--- config.mk ---
export PLATFORM = asap7
export DESIGN_NAME = instruction_fetch_flat
export DESIGN_NICKNAME = d
export VERILOG_FILES = /design/src/rtl/instruction_fetch_if.sv /design/src/rtl/instruction_fetch.sv /design/src/flat_wrapper.sv
export SDC_FILE = /design/constraint.sdc
export NUM_CORES = 1
export LEC_CHECK = 0
export ABC_AREA = 1
export BUFFER_PORTS_ARGS = -buffer_cell BUFx2_ASAP7_75t_R
export CAP_MARGIN = 5
export CORE_MARGIN = 2
export CORE_UTILIZATION = 50
export CORNER = WC
export DETAILED_ROUTE_END_ITERATION = 8
export PLACE_DENSITY_LB_ADDON = 0.1
export SLEW_MARGIN = 20
export SYNTH_ARGS = -nofsm -noshare
export SYNTH_HDL_FRONTEND = slang
export SYNTH_SLANG_ARGS = --single-unit
--- constraint.sdc ---
# times in ps, capacitances in fF
create_clock -name iClk -period 1240 [get_ports iClk]
set_clock_uncertainty 20 [all_clocks]
set_input_delay 124 -clock iClk [delete_from_list [all_inputs] [get_ports iClk]]
set_output_delay 124 -clock iClk [all_outputs]
set_load 0.5 [all_outputs]
--- src/rtl/instruction_fetch_if.sv ---
// Instruction memory read channel between the fetch stage (master) and memory (slave).
// A request holds req/addr stable until a cycle with ready high; data is valid in that cycle.
interface instruction_fetch_if;
    logic        imem_req;
    logic [32:1] imem_addr;
    logic        imem_ready;
    logic [32:1] imem_data;

    modport master (
        output imem_req,
        output imem_addr,
        input  imem_ready,
        input  imem_data
    );

    modport slave (
        input  imem_req,
        input  imem_addr,
        output imem_ready,
        output imem_data
    );
endinterface

--- src/rtl/instruction_fetch.sv ---
// Fetch stage: program counter, single-outstanding imem reads, 2-entry instruction queue
// and branch/jump redirect with wrong-path discard.
module instruction_fetch #(
    parameter logic [32:1] RESET_PC = 32'h0000_0000
) (
    input  logic                 iClk,
    input  logic                 iRstN,
    input  logic                 iStall,
    input  logic                 iPCSrc,
    input  logic [32:1]          iBranchTarget,
    instruction_fetch_if.master  imem,
    output logic [32:1]          oInstruction,
    output logic [32:1]          oPC,
    output logic [32:1]          oPCPlus4,
    output logic                 oValid
);

    typedef enum logic [1:0] {IDLE, REQ, DRAIN} state_t;

    state_t      state;
    logic [32:1] pc;
    logic [32:1] redir_pc;
    logic [32:1] q_instr [0:1];
    logic [32:1] q_pc    [0:1];
    logic        rd_ptr;
    logic        wr_ptr;
    logic [1:0]  count;

    logic        pop;
    logic        redirect;
    logic        ready;
    logic        push;
    logic [1:0]  count_pop;
    logic [32:1] target;

    assign pop       = oValid && !iStall;
    assign redirect  = pop && iPCSrc;
    assign ready     = (state != IDLE) && imem.imem_ready;
    assign push      = (state == REQ) && imem.imem_ready && !redirect;
    assign count_pop = count - {1'b0, pop};
    assign target    = iBranchTarget & 32'hFFFF_FFFC;

    assign imem.imem_req  = (state != IDLE);
    assign imem.imem_addr = pc;

    assign oValid       = (count != 2'd0);
    assign oInstruction = oValid ? q_instr[rd_ptr] : '0;
    assign oPC          = oValid ? q_pc[rd_ptr]    : '0;
    assign oPCPlus4     = oPC + 32'd4;

    always_ff @(posedge iClk or negedge iRstN) begin
        if (!iRstN) begin
            state    <= IDLE;
            pc       <= RESET_PC;
            redir_pc <= '0;
            rd_ptr   <= 1'b0;
            wr_ptr   <= 1'b0;
            count    <= 2'd0;
        end else begin
            // A taken redirect consumes the branch and flushes anything fetched behind it.
            if (redirect) begin
                rd_ptr <= 1'b0;
                wr_ptr <= 1'b0;
                count  <= 2'd0;
            end else begin
                if (pop)  rd_ptr <= ~rd_ptr;
                if (push) wr_ptr <= ~wr_ptr;
                count <= count_pop + {1'b0, push};
            end

            case (state)
                IDLE: begin
                    if (redirect) begin
                        pc    <= target;
                        state <= REQ;
                    end else if (count_pop != 2'd2) begin
                        state <= REQ;
                    end
                end
                REQ: begin
                    if (redirect) begin
                        if (ready) begin
                            pc    <= target;
                            state <= REQ;
                        end else begin
                            redir_pc <= target;
                            state    <= DRAIN;
                        end
                    end else if (ready) begin
                        pc    <= pc + 32'd4;
                        // Only keep requesting if the pushed word still leaves a free slot.
                        state <= (count_pop == 2'd0) ? REQ : IDLE;
                    end
                end
                DRAIN: begin
                    if (ready) begin
                        pc    <= redir_pc;
                        state <= REQ;
                    end
                end
                default: state <= IDLE;
            endcase
        end
    end

    always_ff @(posedge iClk) begin
        if (push) begin
            q_instr[wr_ptr] <= imem.imem_data;
            q_pc[wr_ptr]    <= pc;
        end
    end

endmodule

--- src/flat_wrapper.sv ---
// flat-port wrapper written by rule: the top's interface ports become plain ports
module instruction_fetch_flat 
#(
    parameter logic [32:1] RESET_PC = 32'h0000_0000
)
  (iClk, iRstN, iStall, iPCSrc, iBranchTarget, oInstruction, oPC, oPCPlus4, oValid, imem_imem_req, imem_imem_addr, imem_imem_ready, imem_imem_data);
  instruction_fetch_if imem_i ();
  input  logic iClk;
  input  logic iRstN;
  input  logic iStall;
  input  logic iPCSrc;
  input  logic [32:1] iBranchTarget;
  output logic [32:1] oInstruction;
  output logic [32:1] oPC;
  output logic [32:1] oPCPlus4;
  output logic oValid;
  output wire logic [$bits(imem_i.imem_req)-1:0] imem_imem_req;
  output wire logic [$bits(imem_i.imem_addr)-1:0] imem_imem_addr;
  input wire logic [$bits(imem_i.imem_ready)-1:0] imem_imem_ready;
  input wire logic [$bits(imem_i.imem_data)-1:0] imem_imem_data;
  assign imem_imem_req = imem_i.imem_req;
  assign imem_imem_addr = imem_i.imem_addr;
  assign imem_i.imem_ready = imem_imem_ready;
  assign imem_i.imem_data = imem_imem_data;
  instruction_fetch #(.RESET_PC(RESET_PC)) u_core (.iClk(iClk), .iRstN(iRstN), .iStall(iStall), .iPCSrc(iPCSrc), .iBranchTarget(iBranchTarget), .imem(imem_i), .oInstruction(oInstruction), .oPC(oPC), .oPCPlus4(oPCPlus4), .oValid(oValid));
endmodule
--- asap7_excerpts/config.mk ---
# Excerpt of asap7/config.mk
# A value set with ?= is a default, which the design's own settings replace.
export DONT_USE_CELLS          = *x1p*_ASAP7* *xp*_ASAP7*
export DONT_USE_CELLS          += SDF* ICG*
export IO_PLACER_H             ?= M4
export IO_PLACER_V             ?= M5
export PLACE_DENSITY ?= 0.60
export MIN_ROUTING_LAYER       ?= M2
export MIN_CLK_ROUTING_LAYER   ?= M4
export MAX_ROUTING_LAYER       ?= M7
--- asap7_excerpts/tech.lef ---
# Excerpt of asap7/lef/asap7_tech_1x_201209.lef
LAYER M2
  TYPE ROUTING ;
  DIRECTION HORIZONTAL ;
  WIDTH 0.018 ;
  PITCH 0.045 0.036 ;
END M2
LAYER M3
  TYPE ROUTING ;
  DIRECTION VERTICAL ;
  PITCH 0.036 ;
  WIDTH 0.018 ;
END M3
LAYER M4
  TYPE ROUTING ;
  DIRECTION HORIZONTAL ;
  PITCH 0.048 ;
  WIDTH 0.024 ;
END M4
LAYER M5
  TYPE ROUTING ;
  DIRECTION VERTICAL ;
  PITCH 0.048 ;
  WIDTH 0.024 ;
END M5
LAYER M6
  TYPE ROUTING ;
  DIRECTION HORIZONTAL ;
  PITCH 0.064 ;
  WIDTH 0.032 ;
END M6
LAYER M7
  TYPE ROUTING ;
  DIRECTION VERTICAL ;
  PITCH 0.064 ;
  WIDTH 0.032 ;
  TYPE ROUTING ;
  DIRECTION VERTICAL ;
END M7
# Excerpt of asap7/lef/asap7sc7p5t_28_R_1x_220121a.lef
SITE asap7sc7p5t
  CLASS CORE ;
  SIZE 0.054 BY 0.270 ;
END asap7sc7p5t
--- asap7_excerpts/setRC.tcl ---
# Excerpt of asap7/setRC.tcl
# Resistance in kohm and capacitance in fF, per um of wire. Final timing uses extracted values instead.
set_layer_rc -layer M2 -resistance 4.62311E-02 -capacitance 1.84542E-01
set_layer_rc -layer M3 -resistance 3.63251E-02 -capacitance 1.53955E-01
set_layer_rc -layer M4 -resistance 2.03083E-02 -capacitance 1.89434E-01
set_layer_rc -layer M5 -resistance 1.93005E-02 -capacitance 1.71593E-01
set_layer_rc -layer M6 -resistance 1.18619E-02 -capacitance 1.76146E-01
set_layer_rc -layer M7 -resistance 1.25311E-02 -capacitance 1.47030E-01
set_wire_rc -signal -resistance 3.23151E-02 -capacitance 1.73323E-01
set_wire_rc -clock -resistance 5.13971E-02 -capacitance 1.44549E-01
--- asap7_excerpts/cells.lib ---
/* An excerpt, not the whole library; the values are those that the flow read. Cells: for some kinds
   of gate, the type with the most total area after synthesis of run 1. It also covers part of the
   worst setup path after layout of run 1. Some of that path's arcs have their delay table, with
   only the index points near the path's slews and loads. Where several tables fit an arc's edges,
   the slowest sets its delay; tables that set no delay on this path are left out. The other tables
   are samples, cut to their first index points. Units and nominal conditions, the same in each
   file, are given once. Everything else is left out. */
/* asap7/lib/NLDM/asap7sc7p5t_AO_RVT_SS_nldm_211120.lib.gz */
library (asap7sc7p5t_AO_RVT_SS_nldm_211120) {
  delay_model : table_lookup;
  capacitive_load_unit (1,ff);
  leakage_power_unit : "1pW";
  time_unit : "1ps";
  voltage_unit : "1V";
  input_threshold_pct_fall : 50;
  input_threshold_pct_rise : 50;
  nom_temperature : 100;
  nom_voltage : 0.63;
  output_threshold_pct_fall : 50;
  output_threshold_pct_rise : 50;
  slew_lower_threshold_pct_fall : 10;
  slew_lower_threshold_pct_rise : 10;
  slew_upper_threshold_pct_fall : 90;
  slew_upper_threshold_pct_rise : 90;
  operating_conditions (PVT_0P63V_100C) {
    process : 1;
    temperature : 100;
    voltage : 0.63;
  }
  lu_table_template (delay_template_7x7_x1) {
    variable_1 : input_net_transition;
    variable_2 : total_output_net_capacitance;
  }
  cell (AO21x1_ASAP7_75t_R) {
    area : 0.08748;
    leakage_power () {
      value : 1595.57;
    }
    pin (Y) {
      direction : output;
      function : "(A1 * A2) + (B)";
    }
    pin (A1) {
      direction : input;
      capacitance : 0.514506;
    }
    pin (A2) {
      direction : input;
      capacitance : 0.528252;
    }
    pin (B) {
      direction : input;
      capacitance : 0.529141;
    }
  }
  cell (AOI21x1_ASAP7_75t_R) {
    area : 0.11664;
    pin (Y) {
      direction : output;
      function : "(!A1 * !B) + (!A2 * !B)";
      timing () {
        related_pin : "A1";
        timing_sense : negative_unate;
        timing_type : combinational;
        cell_fall (delay_template_7x7_x1) {
          index_1 ("20, 40, 80");
          index_2 ("2.88, 5.76");
          values ( \
            "25.5205, 38.274", \
            "32.6028, 45.2972", \
            "43.4918, 59.0219" \
          );
        }
      }
    }
    pin (A1) {
      direction : input;
      capacitance : 1.02945;
    }
    pin (A2) {
      direction : input;
      capacitance : 0.885352;
    }
    pin (B) {
      direction : input;
      capacitance : 1.06635;
    }
  }
}
/* asap7/lib/NLDM/asap7sc7p5t_INVBUF_RVT_SS_nldm_220122.lib.gz */
library (asap7sc7p5t_INVBUF_RVT_SS_nldm_211120) {
  lu_table_template (delay_template_7x7_x1) {
    variable_1 : input_net_transition;
    variable_2 : total_output_net_capacitance;
  }
  cell (BUFx5_ASAP7_75t_R) {
    area : 0.11664;
    pin (Y) {
      direction : output;
      function : "A";
      timing () {
        related_pin : "A";
        timing_sense : positive_unate;
        timing_type : combinational;
        cell_fall (delay_template_7x7_x1) {
          index_1 ("80, 160, 320");
          index_2 ("11.52, 23.04");
          values ( \
            "71.0839, 83.3676", \
            "90.0061, 102.934", \
            "115.04, 128.876" \
          );
        }
      }
    }
    pin (A) {
      direction : input;
      capacitance : 0.587514;
    }
  }
  cell (INVx1_ASAP7_75t_R) {
    area : 0.04374;
    leakage_power () {
      value : 707.158;
    }
    pin (Y) {
      direction : output;
      function : "!A";
    }
    pin (A) {
      direction : input;
      capacitance : 0.578766;
    }
  }
}
/* asap7/lib/NLDM/asap7sc7p5t_SEQ_RVT_SS_nldm_220123.lib */
library (asap7sc7p5t_SEQ_RVT_SS_nldm_220123) {
  lu_table_template (delay_template_7x7) {
    variable_1 : input_net_transition;
    variable_2 : total_output_net_capacitance;
  }
  power_lut_template (passive_power_template_7x1) {
    variable_1 : input_transition_time;
  }
  cell (DFFASRHQNx1_ASAP7_75t_R) {
    area : 0.37908;
    pin (QN) {
      direction : output;
      function : "IQN";
      timing () {
        related_pin : "CLK";
        timing_sense : non_unate;
        timing_type : rising_edge;
        cell_fall (delay_template_7x7) {
          index_1 ("10, 20, 40");
          index_2 ("2.88, 5.76");
          values ( \
            "105.75, 126.286", \
            "109.433, 129.978", \
            "116.347, 136.878" \
          );
        }
      }
    }
    pin (CLK) {
      direction : input;
      capacitance : 0.433982;
    }
    pin (D) {
      direction : input;
      capacitance : 0.527811;
    }
    pin (RESETN) {
      direction : input;
      capacitance : 0.704025;
    }
    pin (SETN) {
      direction : input;
      capacitance : 1.02641;
    }
    ff (IQN,IQNN) {
      clear : "!SETN";
      clocked_on : "CLK";
      next_state : "!D";
      preset : "!RESETN";
    }
  }
  cell (DFFHQNx1_ASAP7_75t_R) {
    area : 0.2916;
    leakage_power () {
      value : 3148.24;
    }
    pin (QN) {
      direction : output;
      function : "IQN";
    }
    pin (CLK) {
      direction : input;
      capacitance : 0.446638;
      internal_power () {
        when : "(!D * !QN)";
        fall_power (passive_power_template_7x1) {
          index_1 ("5, 10, 20");
          values ( \
            "0.451302, 0.449199, 0.445102" \
          );
        }
      }
    }
    pin (D) {
      direction : input;
      capacitance : 0.524726;
    }
    ff (IQN,IQNN) {
      clocked_on : "CLK";
      next_state : "!D";
    }
  }
}
/* asap7/lib/NLDM/asap7sc7p5t_SIMPLE_RVT_SS_nldm_211120.lib.gz */
library (asap7sc7p5t_SIMPLE_RVT_SS_nldm_211120) {
  lu_table_template (delay_template_7x7_x1) {
    variable_1 : input_net_transition;
    variable_2 : total_output_net_capacitance;
  }
  power_lut_template (power_template_7x7_x1) {
    variable_1 : input_transition_time;
    variable_2 : total_output_net_capacitance;
  }
  cell (NAND2x1_ASAP7_75t_R) {
    area : 0.08748;
    leakage_power () {
      value : 1019.9;
    }
    pin (Y) {
      direction : output;
      function : "(!A) + (!B)";
      timing () {
        related_pin : "A";
        timing_sense : negative_unate;
        timing_type : combinational;
        cell_rise (delay_template_7x7_x1) {
          index_1 ("10, 20, 40, 80, 160");
          index_2 ("0.72, 1.44, 2.88");
          values ( \
            "16.7544, 21.5823, 30.9931", \
            "20.3222, 25.1208, 34.5319", \
            "27.0473, 32.5429, 42.1174", \
            "36.5192, 44.0199, 56.3233", \
            "49.6106, 59.9014, 76.6312" \
          );
        }
      }
      timing () {
        related_pin : "B";
        timing_sense : negative_unate;
        timing_type : combinational;
        cell_rise (delay_template_7x7_x1) {
          index_1 ("20, 40, 80");
          index_2 ("2.88, 5.76");
          values ( \
            "31.8669, 50.5575", \
            "39.2225, 57.8283", \
            "52.6255, 72.7843" \
          );
        }
      }
    }
    pin (A) {
      direction : input;
      capacitance : 0.924899;
    }
    pin (B) {
      direction : input;
      capacitance : 0.924444;
    }
  }
  cell (NOR2x1_ASAP7_75t_R) {
    area : 0.08748;
    leakage_power () {
      value : 1352.53;
    }
    pin (Y) {
      direction : output;
      function : "(!A * !B)";
      timing () {
        related_pin : "A";
        timing_sense : negative_unate;
        timing_type : combinational;
        cell_fall (delay_template_7x7_x1) {
          index_1 ("40, 80");
          index_2 ("0.72, 1.44, 2.88, 5.76");
          values ( \
            "23.6587, 28.3449, 35.9602, 49.8647", \
            "32.5823, 38.8807, 49.1963, 65.5221" \
          );
        }
      }
      internal_power () {
        related_pin : "B";
        rise_power (power_template_7x7_x1) {
          index_1 ("5, 10, 20");
          index_2 ("0.72, 1.44");
          values ( \
            "0.179063, 0.181669", \
            "0.174262, 0.177388", \
            "0.170389, 0.172932" \
          );
        }
      }
    }
    pin (A) {
      direction : input;
      capacitance : 0.940205;
    }
    pin (B) {
      direction : input;
      capacitance : 0.955654;
    }
  }
  cell (XNOR2x1_ASAP7_75t_R) {
    area : 0.17496;
    pin (Y) {
      direction : output;
      function : "(A * B) + (!A * !B)";
      timing () {
        related_pin : "B";
        timing_sense : positive_unate;
        timing_type : combinational;
        when : "A";
        cell_rise (delay_template_7x7_x1) {
          index_1 ("20, 40, 80, 160");
          index_2 ("0.72, 1.44");
          values ( \
            "31.7014, 34.9456", \
            "36.5161, 39.725", \
            "44.2024, 47.5741", \
            "55.515, 59.0825" \
          );
        }
      }
    }
    pin (A) {
      direction : input;
      capacitance : 1.3931;
    }
    pin (B) {
      direction : input;
      capacitance : 1.40192;
    }
  }
}
### After elaboration in Yosys (flattened, before gate mapping)

Memories as Yosys holds them, arrays and structs flattened.
Cells that the tools add are included.

* equality and inequality tests: 8
* multiplexer cells: 23
* add/sub/neg operators: 4
* reduce and logical (&&, ||, !) cells: 17
* bitwise logic cells: 3

Operators by type and width (count)
* $mux W32: 7
* $pmux W32 S3: 1
* $add A32 B3 Y32 const B: 2
* $mux W2: 7
* $reduce_bool A2 Y1: 4
* $mux W1: 7
* $ne A2 B1 Y1 const B: 3
* $ne A3 B1 Y1 const B: 2
* $pmux W2 S3: 1
* $reduce_and A3 Y1: 2
* $logic_and A1 B1 Y1: 5
* $logic_not A2 Y1: 2
* $reduce_and A4 Y1: 1
* $not A1 Y1: 3
* $reduce_bool A3 Y1: 1
* $add A2 B1 Y2: 1
* $eq A2 B1 Y1 const B: 1
* $eq A2 B2 Y1 const B: 1
* $logic_not A1 Y1: 2
* $ne A2 B2 Y1 const B: 1
* $sub A2 B1 Y2: 1

* output and inout bits: 130
* register bits: 68
* memories kept: 2
* word-level logic and storage cells: 63
* bits in writable memories: 128

Memories
* u_core.q_instr: depth 2, width 32, read ports 1, clocked after memory_dff 0, write ports 1, RTL line instruction_fetch.sv:23 `logic [32:1] q_instr [0:1];`
* u_core.q_pc: depth 2, width 32, read ports 1, clocked after memory_dff 0, write ports 1, RTL line instruction_fetch.sv:24 `logic [32:1] q_pc [0:1];`

### Depth between registers and ports, before layout

Gate-level depths: netlist of run 1.

* depth after elaboration: 8
* gate-level depth with buffers: 13

### Worst setup path after synthesis of run 1

Ideal clock, no wire load.

* kind: flip-flop to output port
* start: register u_core.count[0]
* end: output port oPCPlus4[32] in the netlist's numbering
* setup slack: 649.9 ps
* arrival time: 446.1 ps
* cell stages (with the launch flop): 12
* path through: DFFASRHQNx1 AND2x4 BUFx12f BUFx12f AOI21x1 NAND2x1 NOR2x1 NAND2x1 NOR2x2 INVx1 OAI21x1 NAND2x2

* longest elaborated chain between the ends: 3

RTL lines
* from (decl): RTL line instruction_fetch.sv:27 `logic [1:0] count;`
* from (signal assigned): RTL line instruction_fetch.sv:68 `count <= count_pop + {1'b0, push};`
* $reduce_bool A2 Y1: RTL line instruction_fetch.sv:46 `assign oValid = (count != 2'd0);`
* $mux W32: RTL line instruction_fetch.sv:48 `assign oPC = oValid ? q_pc[rd_ptr] : '0;`
* via oPC, one bit: RTL line flat_wrapper.sv:14 `output logic [32:1] oPC;`
* $add A32 B3 Y32: RTL line instruction_fetch.sv:49 `assign oPCPlus4 = oPC + 32'd4;`
* to (decl): RTL line flat_wrapper.sv:15 `output logic [32:1] oPCPlus4;`

The timed path passes the listed nets, and every way through them passes these cells.

### Final worst setup path of run 1

* start: register u_core.rd_ptr
* end: output port oPCPlus4[25] in the netlist's numbering

* longest elaborated chain between the ends: 3

RTL lines
* from (decl): RTL line instruction_fetch.sv:25 `logic rd_ptr;`
* from (signal assigned): RTL line instruction_fetch.sv:66 `if (pop) rd_ptr <= ~rd_ptr;`
* $mem_v2 Z2 W32
* $mux W32: RTL line instruction_fetch.sv:48
* $add A32 B3 Y32: RTL line instruction_fetch.sv:49

No other way between the ends.

### The excerpt's cells in the synthesized netlist of run 1

Cells by type
* DFFHQNx1: count 124, area of all instances 36.158 sq um
* DFFASRHQNx1: count 66, area of all instances 25.019 sq um
* NOR2x1: count 196, area of all instances 17.146 sq um
* NAND2x1: count 179, area of all instances 15.659 sq um
* AO21x1: count 176, area of all instances 15.396 sq um
* AOI21x1: count 80, area of all instances 9.331 sq um
* INVx1: count 127, area of all instances 5.555 sq um
* XNOR2x1: count 2, area of all instances 0.350 sq um
* other types (32): count 360, area of all instances 41.188 sq um
* total: count 1310, area of all instances 165.804 sq um

### Cell delays on the worst setup path of the routed design of run 1

Loads are pin plus wire capacitance. Wire resistance can move a delay away from a plain table lookup.

* kind: flip-flop to output port
* launch clock arrival: 128.7 ps

Arc by arc
* DFFASRHQNx1: arc CLK -> QN, transitions rise -> fall, wire delay to the input 0.0 ps, input transition 27.3 ps, fanout 2, load capacitance 4.93 fF, arc delay 126.3 ps, output arrival 255.1 ps
* BUFx5: arc A -> Y, transitions fall -> fall, wire delay to the input 0.2 ps, input transition 83.0 ps, fanout 13, load capacitance 18.56 fF, arc delay 77.3 ps, output arrival 332.6 ps
* BUFx16f: arc A -> Y, transitions fall -> fall, wire delay to the input 1.5 ps, input transition 53.8 ps, fanout 28, load capacitance 29.71 fF, arc delay 47.8 ps, output arrival 381.9 ps
* NAND2x1: arc A -> Y, transitions fall -> rise, wire delay to the input 16.7 ps, input transition 62.3 ps, fanout 1, load capacitance 1.09 fF, arc delay 35.7 ps, output arrival 434.4 ps
* AOI21x1: arc A1 -> Y, transitions rise -> fall, wire delay to the input 0.1 ps, input transition 37.6 ps, fanout 3, load capacitance 3.33 fF, arc delay 33.6 ps, output arrival 468.1 ps
* NAND2x2: arc A -> Y, transitions fall -> rise, wire delay to the input 0.3 ps, input transition 63.2 ps, fanout 3, load capacitance 3.70 fF, arc delay 41.8 ps, output arrival 510.2 ps
* NOR2x1: arc A -> Y, transitions rise -> fall, wire delay to the input 1.0 ps, input transition 50.1 ps, fanout 4, load capacitance 4.23 fF, arc delay 46.0 ps, output arrival 557.2 ps
* NAND2x1: arc B -> Y, transitions fall -> rise, wire delay to the input 0.2 ps, input transition 56.5 ps, fanout 3, load capacitance 3.58 fF, arc delay 49.3 ps, output arrival 606.7 ps
* NOR2x1: arc A -> Y, transitions rise -> fall, wire delay to the input 0.5 ps, input transition 65.2 ps, fanout 2, load capacitance 1.83 fF, arc delay 37.5 ps, output arrival 644.7 ps
* NAND2x1: arc A -> Y, transitions fall -> rise, wire delay to the input 0.1 ps, input transition 37.4 ps, fanout 2, load capacitance 2.39 fF, arc delay 37.8 ps, output arrival 682.5 ps
* XNOR2x1: arc B -> Y, transitions rise -> rise, wire delay to the input 0.4 ps, input transition 48.0 ps, fanout 1, load capacitance 0.58 fF, arc delay 37.4 ps, output arrival 720.3 ps
* BUFx2: arc A -> Y, transitions rise -> rise, wire delay to the input 0.0 ps, input transition 29.5 ps, fanout 1, load capacitance 0.78 fF, arc delay 30.7 ps, output arrival 751.0 ps

* arrival time: 751.1 ps
* required time: 1096.0 ps
* setup slack: 344.9 ps

==> results of run 1 <==
## sequential cells by signal, indices dropped and copies added, names as in the netlist
register and cells:
u_core.q_instr 64, u_core.q_pc 60, u_core.imem.imem_addr 30, u_core.redir_pc 30, u_core.count 2, u_core.state 2, u_core.rd_ptr 1, u_core.wr_ptr 1
## worst max-delay path: stages (launching register included)
cell and delay, ps:
DFFASRHQNx1 126, BUFx5 77, BUFx16f 48, NAND2x1 36, AOI21x1 34, NAND2x2 42
NOR2x1 46, NAND2x1 49, NOR2x1 37, NAND2x1 38, XNOR2x1 37, BUFx2 31
## stage by stage
| stage | utilization, % | worst slack, ps |
|---|---|---|
| 2_1_floorplan | - | 650 |
| 3_3_place_gp | 55.4 | 449 |
| 3_5_place_dp | 55.4 | 447 |
| 4_1_cts | 57.4 | 303 |
| 5_1_grt | 58.7 | 307 |
| 6_report | 58.7 | 345 |
## per-layer routing
metal	global-route usage, %	up-vias
M7	0	-
M6	0	0
M5	2.50	0
M4	3.12	117
M3	16.9	563
M2	22.8	6269
M1	-	4612
## worst max path at each step
| stage | to | start | cells past startpoint |
|---|---|---|---|
| floorplan | oPCPlus4[32] | u_core.count[0] | 11 |
| global placement | oPCPlus4[25] | u_core.rd_ptr | 10 |
| detailed placement | oPCPlus4[25] | u_core.rd_ptr | 10 |
| CTS | oPCPlus4[25] | u_core.rd_ptr | 10 |
| global route | oPCPlus4[25] | u_core.rd_ptr | 11 |
| finish | oPCPlus4[25] | u_core.rd_ptr | 11 |
## final cells by class
type | count | share of cell area (%)
Timing Repair Buffer | 243 | 10.0
Sequential cell | 190 | 32.2
Inverter | 129 | 3.04
Tap cell | 132 | 2.03
Clock buffer | 22 | 2.47
Multi-Input combinational cell | 894 | 47.5
Clock inverter | 10 | 0.991
Tie cell | 72 | 1.66
## report_power, final
| group | internal [W] | switching, W |
|---|---|---|
| Combinational | 0.000254 | 0.000276 |
| Sequential | 0.000269 | 0.0000630 |
| Clock | 0.0000663 | 0.0000564 |
## repair_timing
item | CTS | global route
setup endpoints to repair | 0 | 0
endpoints found under the hold margin | 0 | 35
hold buffers | 0 | 34
resized for setup | 0 | 0
## cells in the mapped netlist, types with 3 or more instances
library cell | instances | area [µm²]
NOR2x1 | 196 | 17.1
NAND2x1 | 179 | 15.7
AO21x1 | 176 | 15.4
INVx1 | 127 | 5.55
DFFHQNx1 | 124 | 36.2
AOI21x1 | 80 | 9.33
DFFASRHQNx1 | 66 | 25.0
BUFx2 | 65 | 4.74
OA21x2 | 50 | 5.10
AND2x2 | 41 | 3.59
OAI21x1 | 35 | 4.08
XOR2x2 | 26 | 4.17
BUFx3 | 20 | 1.75
AND3x1 | 17 | 1.49
AOI221x1 | 16 | 3.27
AOI22x1 | 13 | 1.90
AO22x1 | 10 | 1.31
NAND2x2 | 7 | 1.02
NOR3x1 | 7 | 1.12
BUFx12f | 6 | 1.57
NOR2x2 | 6 | 0.875
OR3x1 | 6 | 0.525
NAND3x1 | 5 | 0.802
AOI211x1 | 4 | 0.700
XNOR2x2 | 4 | 0.642
AND4x1 | 3 | 0.306
BUFx6f | 3 | 0.437
OAI22x1 | 3 | 0.437
OR2x2 | 3 | 0.262
## logic make-up after synthesis
logic type / count (synthesis)
AO/OA/AOI/OAI: 389
XOR/XNOR: 32
buffers and inverters: 224
flip-flops: 190
other: 2
AND/OR/NAND/NOR: 473
## placed cells by master (no fill, tap or decap), types with 6 or more instances in the layout
cell | netlist | final
DFFASRHQNx1 | 66 | 66
OR3x1 | 6 | 6
XOR2x2 | 26 | 26
OA21x2 | 50 | 50
AND2x2 | 41 | 41
NAND2x1 | 179 | 179
OAI21x1 | 35 | 35
BUFx2 | 65 | 229
AO22x1 | 10 | 10
AOI22x1 | 13 | 13
DFFHQNx1 | 124 | 124
BUFx10 | 0 | 17
AND3x1 | 17 | 17
INVx1 | 127 | 127
TIEHIx1 | 1 | 66
NOR3x1 | 7 | 7
NOR2x2 | 6 | 6
AOI21x1 | 80 | 80
TIELOx1 | 1 | 6
AO21x1 | 176 | 176
NOR2x1 | 196 | 196
AOI221x1 | 16 | 16
NAND2x2 | 7 | 7
==> flow_metrics.tcl, run 1 <==
set metrics [dict create \
    syn2layout_area_growth_pct 14.4 \
    port_buffers 190 \
    initial_core_util_pct 51.3 \
    yosysWarnings 1 \
    netlist_area_um2 166 \
    finish.instance_area_um2 190 \
    dpl_cell_area_um2 179 \
    synth_cell_type_count 40 \
    synth_compound_area_share_pct 25.2 \
    drive_gt1_share_pct 26.8 \
    cts_root_buffer "BUFx4" \
    m3_wirelength_um 1700 \
    crit_arrival_ps 751 \
    drv_slew 0 \
    dr_wl_m4_um 347 \
    setup_viol 0 \
    globalplace.congestion 0.575 \
    vias 11600 \
    tritoncts "built" \
    vdd_drop_max_uv 1740 \
    drc_errors 0 \
    drt_iter0_drc 142 \
    fillers 1858 \
    crit_path_start_kind "flop" \
    grt_pass1_wl_um 5760 \
    finalHoldViolations 0 \
    status "finished, final reports clean" \
    whs_ps 5.56 \
    r2r_start "u_core.count[0]" \
    dp_hpwl_um 2810 \
    required_ps 1096 \
    crit_fanout 28 \
    synth_comb_area_leader "simple AND/OR/NAND/NOR gates" \
    period_share_pct 72.2 \
    cts.htree.levels 4 \
    postCtsSetupBuffers 0 \
    stdcell_count 1692 \
    wl_m2_um 1590 \
    tightestPinTransition_ps 255 \
    fp.dieW_um 22.2 \
    period_minus_slack_ps 895 \
    yosysSeqAreaShare_pct 36.9 \
    p_per_area_nw_per_um2 5200 \
    vias_per_cell 6.83 \
    ff2ff_setup_slack_ps 461 \
    rsz0062_at_grt "no" \
    route.top_layer_used "M5" \
    regArea_um2 61.2 \
    grt_use_total_pct 9.24 \
    die_h_um 22.2 \
    timing.setup.tns_ps 0 \
    multi_input_area_um2 90.2 \
    path_clk_slew_ps 30 \
    ff2ff_path_depth 8 \
    synth-seq-cells 190 \
    netlist_instances 1310 \
    wl_um 3770 \
    fmax_mhz 1120 \
    avgSynthCellArea_um2 0.127 \
    synthAdderAreaFrac_pct 0 \
    slew_headroom_pct 20.2 \
    yosys.area_share.simple_pct 26.1 \
    antenna_cells 0 \
    total_power_w 0.000987 \
    endpoint_kind "primary output" \
    wl_per_cell_um 2.23 \
    clkLatencyLatePin_ps 130 \
    rows 66 \
    ios 199 \
    numCtsBuffers 17 \
    critPathKind "reg2out" \
    drtAntennaViolNets 0 \
    synth-xor-area-share_pct 3.11 \
    fin_nets 1616 \
    grt_max_degree 100 \
    synthFlopType "DFFHQNx1" \
    async_flop_share_pct 34.7 \
    clockBufferDepth 2 \
    cts.sinks 190 \
    core_region_area_um2 323 \
    cap_viol_max_count 0 \
    grt_overflow 0 \
    worstReg2RegEnd "u_core.q_pc[1][8]" \
    p_leak_nw 1940 \
    hp-class "in2async" \
    die-area_um2 493 \
    grt_pass1_vias 10300 \
    dp.cells 1620 \
    firstDrtPassIters 4 \
]
Note: power is estimated with default switching activity, not from simulation.
==> run 2, diff against run 1 <==
==> constraint.sdc (replaced) <==
# times in ps, capacitances in fF
create_clock -name iClk -period 890 [get_ports iClk]
set_clock_uncertainty 20 [all_clocks]
set_input_delay 89 -clock iClk [delete_from_list [all_inputs] [get_ports iClk]]
set_output_delay 89 -clock iClk [all_outputs]
set_load 0.5 [all_outputs]
==> run 2 against run 1 <==
  * Cell count increased by 6.6%
  * Largest power group unchanged
  * Cell area increased by 4.0%
  * Highest routed layer unchanged
  * Power increased by 40%
  * Worst setup slack got worse by 310 ps
  * Sequential power increased by 39%
  * Clock power increased by 43%
  * Global-route usage increased by 0.29 points
  * Utilization increased by 2.3 points
  * Via count increased by 4.4%
==> flow_metrics.tcl, run 2 (same netlist as run 1, synthesis figures left out) <==
set metrics [dict create \
    worst_slack_ps 37.7 \
    min-delay-start "iBranchTarget[24]" \
    drive_gt1_share_pct 31.7 \
    crit_start "u_core.rd_ptr" \
    tightestPinTransition_ps 203 \
    postCtsSetupBuffers 0 \
    port_buffers 190 \
    rows 66 \
    drtAntennaViolNets 0 \
    fillers 1830 \
    ios 199 \
    vias 12100 \
    final_util_pct 61.0 \
    syn2layout_area_growth_pct 19.0 \
    finalHoldViolations 0 \
    final_cell_mix "BUFx2 (340), NOR2x1 (196), NAND2x1 (179)" \
    p_per_area_nw_per_um2 7010 \
    antenna_cells 0 \
    cts.htree.levels 4 \
    crit_arrival_ps 743 \
    clkLatencyLatePin_ps 130 \
    cp_slowest_stage_delay_ps 140 \
    crit_path_top_delay_cell "BUFx4" \
    die-area_um2 493 \
    die_h_um 22.2 \
    slew_headroom_pct 36.7 \
    period_share_pct 95.8 \
    dp_hpwl_um 2850 \
    path_clk_slew_ps 28 \
    cts_root_buffer "BUFx4" \
    drc_errors 0 \
    globalplace.congestion 0.574 \
    initial_core_util_pct 51.3 \
    r2r_start "u_core.count[0]" \
    dp.cells 1628 \
    grt_pass1_vias 10900 \
    crit_fanout 33 \
    largest_reg_flops 64 \
    wl_um 3880 \
    grt_max_degree 64 \
    vias_per_cell 6.69 \
    worstPathCellList "BUFx3 -> BUFx4 -> AND2x2 -> INVx1 -> OA211x2 -> INVx1 -> NAND3x1 -> NAND2x2 -> BUFx2" \
    core_region_area_um2 323 \
    endpoint_kind "primary output" \
    rsz0062_at_grt "no" \
    cp_common_cell "INVx1" \
    worst-path-buf-inv 5 \
    grt_pass1_wl_um 5970 \
    top_register "u_core.q_instr" \
    critPathKind "reg2out" \
    status "finished, final reports clean" \
    place_ws_ps 176 \
    wl_per_cell_um 2.15 \
    vdd_drop_max_uv 2750 \
    stdcell_count 1804 \
    cap_viol_max_count 0 \
    fin_nets 1728 \
    hp-class "in2reg" \
    layout_commonest_cell "BUFx2" \
    numCtsBuffers 17 \
    firstDrtPassIters 4 \
    setup_viol 0 \
    path_delay_family "buffers and inverters" \
    grt_use_total_pct 9.53 \
    tritoncts "built" \
    fp.dieW_um 22.2 \
    drv_slew 0 \
    timing.setup.tns_ps 0 \
    required_ps 781 \
    period_minus_slack_ps 852 \
    clockBufferDepth 2 \
    drt_iter0_drc 171 \
    fmax_mhz 1170 \
    p_leak_nw 2030 \
    cts.sinks 190 \
    grt_overflow 0 \
    reg_top3 "u_core.q_instr x64, u_core.q_pc x60" \
    crit_path_start_kind "flop" \
]
[run 2: cell types whose count changed in the layout (fill, tap and decap cells not counted), moves of 2 or more]
| cell | delta |
|---|---|
| BUFx2 | +111 |
| CKINVDCx5p33 | -2 |
| BUFx12f | +2 |
| INVx6 | +3 |
| BUFx16f | -4 |
[run 2: power breakdown]
part / switching (W) / internal [W]
logic: 0.000388 / 0.000355
registers: 0.0000874 / 0.000375
clock network: 0.0000790 / 0.0000969
total: 0.000554 / 0.000826
[run 2: worst register-to-register path, stage by stage, from the launching register on]
cell,delay [ps]
DFFASRHQNx1,129
NAND2x2,62
AND3x4,81
NOR2x2,55
INVx2,36
OR3x1,74
BUFx5,99
NOR2x1,57
AO21x1,38
[run 2: repair_timing]
action / 4_1_cts / 5_1_grt
hold endpoints to repair: 165 / 15
endpoints found under the setup margin: 0 / 1
hold buffers: 127 / 15
[run 2: path summary, 6_finish.rpt]
| check | slack, ps | endpoint | depth (start not counted) |
|---|---|---|---|
| worst max register to register | 230 | u_core.q_pc[1][8] | 8 |
| min in group asynchronous | 17 | u_core.redir_pc[9] | 4 |
| max in group asynchronous | 747 | u_core.imem.imem_addr[21] | 4 |
| worst min-delay path | 10 | u_core.imem.imem_addr[24] | 4 |
| worst min register to register | 76 | u_core.q_instr[1][30] | 2 |
| worst max-delay path | 38 | oPCPlus4[32] | 9 |
[run 2: per-stage QoR]
| step | hold WS (ps) | area, µm² | total power, W |
|---|---|---|---|
| global placement | 75.9 | 180 | 0.00120 |
| global route | 1.33 | 197 | 0.00145 |
| detailed placement | 75.6 | 180 | 0.00121 |
| CTS | 0.0593 | 196 | 0.00139 |
| finish | 9.71 | 197 | 0.00138 |
| floorplan | 40.8 | 169 | 0.00106 |
[run 2: metal layers]
metal | routed length (µm) | part of all wire (%) | GRT usage (%)
M7 | 0 | 0 | 0
M6 | 0 | 0 | 0
M5 | 124 | 3.2 | 2.03
M4 | 351 | 9.0 | 2.73
M3 | 1790 | 46 | 18.3
M2 | 1620 | 42 | 23.4
[run 2: area by class of cell]
| type | instances | area, µm² | share of cell area, % |
|---|---|---|---|
| Clock inverter | 10 | 1.49 | 0.754 |
| Tap cell | 132 | 3.85 | 1.95 |
| Tie cell | 72 | 3.15 | 1.60 |
| Sequential cell | 190 | 61.2 | 31.0 |
| Clock buffer | 22 | 4.87 | 2.47 |
| Timing Repair Buffer | 355 | 26.8 | 13.6 |
| Inverter | 129 | 5.76 | 2.92 |
| Multi-Input combinational cell | 894 | 90.2 | 45.7 |
